--- config.mk ---
export PLATFORM = asap7
export DESIGN_NAME = gpio_input_conditioner
export DESIGN_NICKNAME = d
export VERILOG_FILES = /design/src/rtl/gpio_input_conditioner.sv
export SDC_FILE = /design/constraint.sdc
export NUM_CORES = 1
export LEC_CHECK = 0
export BUFFER_PORTS_ARGS = -buffer_cell BUFx2_ASAP7_75t_R
export CAP_MARGIN = 20
export CORE_AREA = 1 1 17.7 19.6
export CORNER = BC
export DETAILED_ROUTE_END_ITERATION = 6
export DIE_AREA = 0 0 18.7 20.6
export GPL_TIMING_DRIVEN = 1
export HOLD_SLACK_MARGIN = 6.0
export PLACE_DENSITY_LB_ADDON = 0.1
export SYNTH_ARGS = -nofsm -noshare
export SYNTH_HDL_FRONTEND = slang
export SYNTH_SLANG_ARGS = --single-unit
--- constraint.sdc ---
# times in ps, capacitances in fF
create_clock -name i_clk -period 290 [get_ports i_clk]
set_input_delay 58 -clock i_clk [delete_from_list [all_inputs] [get_ports i_clk]]
set_output_delay 58 -clock i_clk [all_outputs]
set_load 2 [all_outputs]
--- src/rtl/gpio_input_conditioner.sv ---
// Push-button and DIP-switch conditioner: 2-FF synchroniser, per-bit debounce counter,
// and registered level/edge outputs, all on the single i_clk domain.
module gpio_input_conditioner #(
   parameter int N_BTN           = 5,
   parameter int N_SW            = 8,
   parameter int DEBOUNCE_CYCLES = 742500,
   parameter int CNT_W           = $clog2(DEBOUNCE_CYCLES)
) (
   input  logic             i_clk,
   input  logic             i_reset,
   input  logic [N_BTN-1:0] i_push_btn,
   input  logic [N_SW-1:0]  i_DIP_sw,
   output logic [N_BTN-1:0] o_btn,
   output logic [N_BTN-1:0] o_btn_press,
   output logic [N_BTN-1:0] o_btn_release,
   output logic [N_SW-1:0]  o_sw,
   output logic             o_sw_changed
);

   localparam int N_BIT = N_BTN + N_SW;
   localparam logic [CNT_W-1:0] CNT_LAST = CNT_W'(DEBOUNCE_CYCLES - 1);

   logic [N_BIT-1:0] pad_raw;
   logic [N_BIT-1:0] sync_p0;
   logic [N_BIT-1:0] sync_p1;
   logic [N_BIT-1:0] stable_p2;
   logic [N_BIT-1:0] accept;
   logic [CNT_W-1:0] cnt_p2 [N_BIT];
   logic [N_BTN-1:0] press_p2;
   logic [N_BTN-1:0] release_p2;
   logic             sw_changed_p2;

   // Buttons occupy the low bits, switches the high bits of every per-bit vector.
   assign pad_raw = {i_DIP_sw, i_push_btn};

   // Stage p0/p1: two-flop synchroniser for the asynchronous pads.
   always_ff @(posedge i_clk) begin
      if (i_reset) begin
         sync_p0 <= '0;
         sync_p1 <= '0;
      end else begin
         sync_p0 <= pad_raw;
         sync_p1 <= sync_p0;
      end
   end

   // A bit is accepted when it has disagreed with the stable level for the full window.
   always_comb begin
      accept = '0;
      for (int i = 0; i < N_BIT; i++) begin
         accept[i] = (sync_p1[i] != stable_p2[i]) && (cnt_p2[i] == CNT_LAST);
      end
   end

   // Stage p2: debounce counters, stable levels and edge pulses update together.
   always_ff @(posedge i_clk) begin
      if (i_reset) begin
         stable_p2     <= '0;
         press_p2      <= '0;
         release_p2    <= '0;
         sw_changed_p2 <= 1'b0;
         for (int i = 0; i < N_BIT; i++) begin
            cnt_p2[i] <= '0;
         end
      end else begin
         stable_p2     <= stable_p2 ^ accept;
         press_p2      <= accept[N_BTN-1:0] & sync_p1[N_BTN-1:0];
         release_p2    <= accept[N_BTN-1:0] & ~sync_p1[N_BTN-1:0];
         sw_changed_p2 <= |accept[N_BIT-1:N_BTN];
         for (int i = 0; i < N_BIT; i++) begin
            if ((sync_p1[i] == stable_p2[i]) || accept[i]) begin
               cnt_p2[i] <= '0;
            end else begin
               cnt_p2[i] <= cnt_p2[i] + CNT_W'(1);
            end
         end
      end
   end

   assign o_btn         = stable_p2[N_BTN-1:0];
   assign o_sw          = stable_p2[N_BIT-1:N_BTN];
   assign o_btn_press   = press_p2;
   assign o_btn_release = release_p2;
   assign o_sw_changed  = sw_changed_p2;

endmodule

==> results.py, run 1 <==
metrics = {
    "power_and_ir_drop": {
        "vdd_ir_drop_max_mv": 7.37,
        "powerDensity_nw_per_um2": 14400,
        "finalPower_mw": 2.89,
        "p_leak_nw": 125,
    },
    "yosys": {
        "synth_xor_area_share_pct": 5.36,
        "synth_warnings": 2,
        "seq_area_frac_synth_pct": 48.4,
        "synthSimpleGateAreaFrac_pct": 39.9,
        "avgSynthCellArea_sq_um": 0.138,
        "synth_seq_cells": 310,
        "synth_comb_area_leader": "simple AND/OR/NAND/NOR gates",
        "synth_top_area_share_pct": 48.4,
        "synth_area_leader_cell": "DFFHQNx1",
        "post_synth_instance_area_sq_um": 187,
        "syn-instance-count": 1357,
        "yosysUniqueCellTypes": 24,
        "synth_compound_area_share_pct": 3.07,
        "synth_fa_ha_area_share_pct": 0,
        "synthTopCellsByArea": "DFFHQNx1 48%, AND3x1 10%, NAND2x1 8.7%, OR3x1 4.1%, OR2x2 3.9%",
        "syn_nets": 1372,
    },
    "hold_path": {
        "hold_path_startpoint": "i_DIP_sw[1]",
        "hold_depth": 3,
        "min_to": "sync_p0[6]$_SDFF_PP0_",
        "hp-class": "in -> reg",
    },
    "sta": {
        "slew_headroom_pct": 67.2,
        "clock.fmax_mhz": 3910,
        "slew_violations": 0,
        "setup_viol": 0,
        "period_share_pct": 88.3,
        "fin_worst_skew_ps": 5.37,
        "hold_viol_final": 0,
        "setup_tns_ps": 0,
        "worst_slew_pin_slew_ps": 105,
        "rsz0062_at_grt": "no",
        "timing.final.crit_period_ps": 256,
    },
    "critical_path": {
        "worstPathRequired_ps": 350,
        "reg2reg_from": "cnt_p2[0][21]$_SDFF_PN0_",
        "cp.arrival_ps": 316,
        "crit_type": "reg -> reg",
        "reg2reg_slack_ps": 34,
        "rr_endpoint": "cnt_p2[0][39]$_SDFF_PN0_",
        "crit_path_end_kind": "register",
        "startpoint_type": "register",
        "crit_fanout": 5,
        "reg2reg_depth": 6,
    },
    "layout": {
        "drive_gt1_share_pct": 24.3,
        "antenna_cells": 0,
        "area_delta_synth_final_pct": 7.63,
        "n_fill_cell": 1559,
        "stdcell_count": 1577,
        "postLayoutCellArea_sq_um": 201,
        "finalNetCount": 1439,
        "final_util_pct": 65.8,
    },
    "floorplanning": {
        "start_util_pct": 61.1,
        "dieArea_sq_um": 385,
        "boundaryPins": 39,
        "dieHeight_um": 20.6,
        "die_x_um": 18.7,
        "core.rowCount": 68,
        "core_sq_um": 305,
    },
    "clocking": {
        "hold_buffers": 13,
        "clk_pin_slew_worst_paths_ps": 12,
        "cts_resized": 0,
        "clockBufferDepth": 3,
        "cts_setup_buffers": 0,
        "clock_sinks": 310,
        "cts_tree": "done",
        "cts_buffers": 36,
        "cts-root-buf": "BUFx4",
        "h-tree-depth": 2,
        "clk_latency_ps": 69,
    },
    "job": {
        "cap_violations": 0,
    },
    "routing": {
        "drc_errors": 0,
        "first_iter_violations": 250,
        "wl_um": 2570,
        "vias": 11100,
        "viasPerCell": 7.01,
        "wl_per_cell_um": 1.63,
        "drt_pass1_iterations": 4,
        "final_antenna_net_count": 0,
    },
    "grt": {
        "grt.overflow.total": 0,
        "grt_max_degree": 24,
        "grt.total_usage_pct": 8.12,
        "grt_pass1_wl_um": 4430,
        "grt_pass1_vias": 10600,
    },
    "placement": {
        "dp.final_hpwl_um": 1780,
        "placed_area_sq_um": 192,
        "gp_congestion": 0.541,
        "portBuffers": 38,
        "place_inst": 1509,
    },
    "run_status": {
        "status": "complete, no violations",
    },
}
==> stage by stage <==
stage | hold slack [ps] | setup WS, ps
after floorplan | 32.8 | 27.9
final | 11.9 | 34.0
after CTS | 9.03 | 35.1
after detailed placement | 33.1 | 30.5
after global routing | 7.25 | 29.5
after global placement | 32.9 | 33.5
==> worst max-delay path: stages (launching register included) <==
cell,delay (ps)
DFFHQNx1,48
OR5x1,44
OR5x1,38
OR4x1,37
OR5x1,40
XOR2x2,27
AND2x4,13
==> power breakdown <==
group	internal, mW	switching [mW]
clock network	0.673	0.542
logic	0.0215	0.0244
registers	1.62	0.00734
total	2.32	0.574
==> area by class of cell <==
type	count	area (sq um)	share of cell area [%]
Clock buffer	54	7.93	3.95
Clock inverter	1	0.0729	0.0363
Inverter	82	3.59	1.78
Multi-Input combinational cell	931	90.2	44.9
Sequential cell	310	90.4	45.0
Tap cell	136	3.97	1.97
Timing Repair Buffer	63	4.77	2.37
==> kinds of logic after synthesis <==
| logic type | Yosys count |
|---|---|
| AO/OA/AOI/OAI | 50 |
| AND/OR/NAND/NOR | 819 |
| flip-flops | 310 |
| XOR/XNOR | 62 |
| buffers and inverters | 116 |
==> placed cells by master (no fill, tap or decap), drive strengths merged, types with 28 or more instances in the layout <==
cell type,count
DFFHQN,310
AND3,222
NAND2,186
BUF,117
OR3,87
OR2,84
INV,83
AND2,78
OR4,61
XOR2,40
OAI21,33
NOR2,29
AND4,28
==> layer usage <==
metal,GRT usage (%),routed length (um),up-vias
M6,0,0,0
M4,2.09,130,57
M7,0,0,-
M3,16.3,1250,265
M5,1.63,55,0
M2,19.6,1130,5958
M1,-,-,4773
==> flip-flops by register name (all words and copies together), names as in the netlist <==
| name | cells |
|---|---|
| cnt_p2 | 260 |
| o_btn_press | 5 |
| sync_p0 | 13 |
| o_sw_changed | 1 |
| stable_p2 | 13 |
| o_btn_release | 5 |
| sync_p1 | 13 |
==> worst max-delay path by stage <==
stage,start,to,cells after the start
floorplan,cnt_p2[0][20]$_SDFF_PN0_,cnt_p2[0][39]$_SDFF_PN0_,6
global placement,cnt_p2[0][21]$_SDFF_PN0_,cnt_p2[0][39]$_SDFF_PN0_,6
detailed placement,cnt_p2[0][21]$_SDFF_PN0_,cnt_p2[0][39]$_SDFF_PN0_,6
CTS,cnt_p2[0][21]$_SDFF_PN0_,cnt_p2[0][39]$_SDFF_PN0_,6
global route,cnt_p2[0][21]$_SDFF_PN0_,cnt_p2[0][39]$_SDFF_PN0_,6
finish,cnt_p2[0][21]$_SDFF_PN0_,cnt_p2[0][39]$_SDFF_PN0_,6
==> synth_stat cells <==
| cell | number |
|---|---|
| AND3x1 | 222 |
| XOR2x2 | 40 |
| XNOR2x1 | 4 |
| OR3x1 | 87 |
| AO21x1 | 5 |
| XNOR2x2 | 18 |
| NOR2x1 | 29 |
| DFFHQNx1 | 310 |
| AND4x1 | 28 |
| AND2x2 | 77 |
| OA21x2 | 1 |
| OA211x2 | 9 |
| OR2x2 | 84 |
| BUFx3 | 1 |
| AND5x1 | 14 |
| OAI21x1 | 33 |
| INVx1 | 82 |
| BUFx2 | 33 |
| OR5x1 | 25 |
| NOR3x1 | 5 |
| AND2x4 | 1 |
| OR4x1 | 61 |
| NAND2x1 | 186 |
| AO33x2 | 2 |
No activity file was read; power rests on OpenSTA's default activity.
==> inputs of run 2 (changes only) <==
--- a/config.mk
+++ b/config.mk
@@ -7,10 +7,10 @@
 export LEC_CHECK = 0
 export BUFFER_PORTS_ARGS = -buffer_cell BUFx2_ASAP7_75t_R
 export CAP_MARGIN = 20
-export CORE_AREA = 1 1 17.7 19.6
+export CORE_AREA = 1 1 17.1 18.9
 export CORNER = BC
 export DETAILED_ROUTE_END_ITERATION = 6
-export DIE_AREA = 0 0 18.7 20.6
+export DIE_AREA = 0 0 18.1 19.9
 export GPL_TIMING_DRIVEN = 1
 export HOLD_SLACK_MARGIN = 6.0
 export PLACE_DENSITY_LB_ADDON = 0.1
==> constraint.sdc (replaced) <==
# times in ps, capacitances in fF
create_clock -name i_clk -period 300 [get_ports i_clk]
set_input_delay 60 -clock i_clk [delete_from_list [all_inputs] [get_ports i_clk]]
set_output_delay 60 -clock i_clk [all_outputs]
set_load 2 [all_outputs]
==> run 2 against run 1 <==
- core utilization is 4.8 points higher
- non-clock buffer count is 4 lower
- wire length is 2.3% higher
- die area is 6.5% lower
- flip-flop and latch count stayed put
- count of clock-buffer cells in the layout is 6 higher
- first-iteration DRC count is 2.4% higher
- clock power is 7% higher
- fmax is 4.4% lower
- sequential share of layout area is 0.17 points lower
- clock skew is 0.089 ps lower
- power is 0.85% higher
==> results.py, run 2 (synthesis results as in run 1) <==
metrics = {
    "sta": {
        "slew_violations": 0,
        "slew_headroom_pct": 66.9,
        "period_share_pct": 89.3,
        "timing.final.crit_period_ps": 268,
        "fin_worst_skew_ps": 5.29,
        "setup_tns_ps": 0,
        "hold_viol_final": 0,
        "clock.fmax_mhz": 3730,
        "rsz0062_at_grt": "no",
        "setup_viol": 0,
        "worst_slew_pin_slew_ps": 106,
        "whs_ps": 13.6,
    },
    "routing": {
        "viasPerCell": 7.09,
        "drc_errors": 0,
        "drt_pass1_iterations": 3,
        "final_antenna_net_count": 0,
        "first_iter_violations": 256,
        "vias": 11200,
        "wl_um": 2630,
        "wl_per_cell_um": 1.67,
    },
    "grt": {
        "grt.total_usage_pct": 8.80,
        "grt.overflow.total": 0,
        "grt_pass1_wl_um": 4480,
        "grt_max_degree": 25,
        "grt_pass1_vias": 10700,
    },
    "layout": {
        "final_cell_mix": "310 x DFFHQNx1, 222 x AND3x1, 186 x NAND2x1, 87 x OR3x1, 84 x OR2x2",
        "postLayoutCellArea_sq_um": 202,
        "stdcell_count": 1575,
        "finalNetCount": 1434,
        "antenna_cells": 0,
        "area_delta_synth_final_pct": 8.04,
        "largest-register": "cnt_p2",
        "largest_reg_flops": 260,
        "drive_gt1_share_pct": 24.4,
        "final_common_cell": "DFFHQNx1",
    },
    "floorplanning": {
        "core_sq_um": 286,
        "dieArea_sq_um": 360,
        "core.rowCount": 66,
        "start_util_pct": 65.3,
        "dieHeight_um": 19.9,
        "die_x_um": 18.1,
        "boundaryPins": 39,
    },
    "critical_path": {
        "crit_fanout": 6,
        "crit_path_end_kind": "register",
        "crit_type": "reg -> reg",
        "cp.arrival_ps": 329,
        "worstPathRequired_ps": 361,
        "max_stage_delay_ps": 50,
        "startpoint_type": "register",
        "crit_chain": "OR5x1, OR4x1, OR5x1, OR4x1, XOR2x2, AND2x2",
        "crit_slowest_cell": "DFFHQNx1",
    },
    "clocking": {
        "clock_sinks": 310,
        "cts_resized": 0,
        "h-tree-depth": 2,
        "clockBufferDepth": 3,
        "cts_tree": "done",
        "clk_pin_slew_worst_paths_ps": 12,
        "cts-root-buf": "BUFx4",
        "cts_buffers": 35,
        "clk_latency_ps": 69,
    },
    "power_and_ir_drop": {
        "powerDensity_nw_per_um2": 14400,
        "vdd_ir_drop_max_mv": 6.05,
        "p_leak_nw": 125,
    },
    "placement": {
        "placed_area_sq_um": 192,
        "gp_congestion": 0.547,
        "dp.final_hpwl_um": 1810,
        "place_inst": 1501,
        "portBuffers": 38,
    },
    "run_status": {
        "status": "complete, no violations",
    },
    "job": {
        "cap_violations": 0,
    },
    "hold_path": {
        "hp-class": "in -> reg",
    },
}
run 2: per-stage QoR:
stage / worst slack [ps] / util [%] / power, mW
6_report: 32.2 / 70.6 / 2.91
5_1_grt: 27.2 / 70.6 / 2.98
4_1_cts: 34.3 / 70.6 / 2.93
3_5_place_dp: 29.4 / 67.0 / 1.66
3_3_place_gp: 32.9 / 67.0 / 1.66
2_1_floorplan: 37.9 / - / 1.66
run 2: timing repair:
item / CTS / global route
hold buffers: 13 / 0
hold endpoints to repair: 13 / 0
setup buffers: 0 / 0
run 2: area by class of cell:
class	instances	area (sq um)
fillers	1470	84.1
clock inverters	1	0.0729
multi-input cells	931	90.2
inverters	82	3.59
clock buffers	60	9.16
flip-flops and latches	310	90.4
well taps	132	3.85
repair buffers	59	4.42
run 2: worst paths after layout:
kind,cells past startpoint,startpoint,to,slack (ps)
max reg2reg,6,cnt_p2[1][60]$_SDFF_PP0_,cnt_p2[1][79]$_SDFF_PP0_,32
max,6,cnt_p2[1][60]$_SDFF_PP0_,cnt_p2[1][79]$_SDFF_PP0_,32
min,3,i_DIP_sw[4],sync_p0[9]$_SDFF_PP0_,14
min reg2reg,1,sync_p0[12]$_SDFF_PP0_,sync_p1[12]$_SDFF_PP0_,30
run 2: worst max-delay path: cells and delay by family (launching register included):
kind,cells,cell delay (ps)
DFF,1,50
xor gates and xnor gates,1,26
and+or+nand+nor,5,182
run 2: where the power goes:
group	leakage [nW]	total, mW	switching (mW)	internal, mW
Combinational	66.2	0.0440	0.0234	0.0206
Sequential	51.1	1.57	0.00728	1.57
Clock	7.79	1.30	0.541	0.756
Total	125	2.91	0.571	2.34
run 2: routing by layer:
metal / wire length [um] / GRT usage [%]
M3: 1330 / 18.5
M2: 1090 / 20.2
M6: 0 / 0
M5: 68 / 1.98
M7: 0 / 0
M4: 145 / 2.02
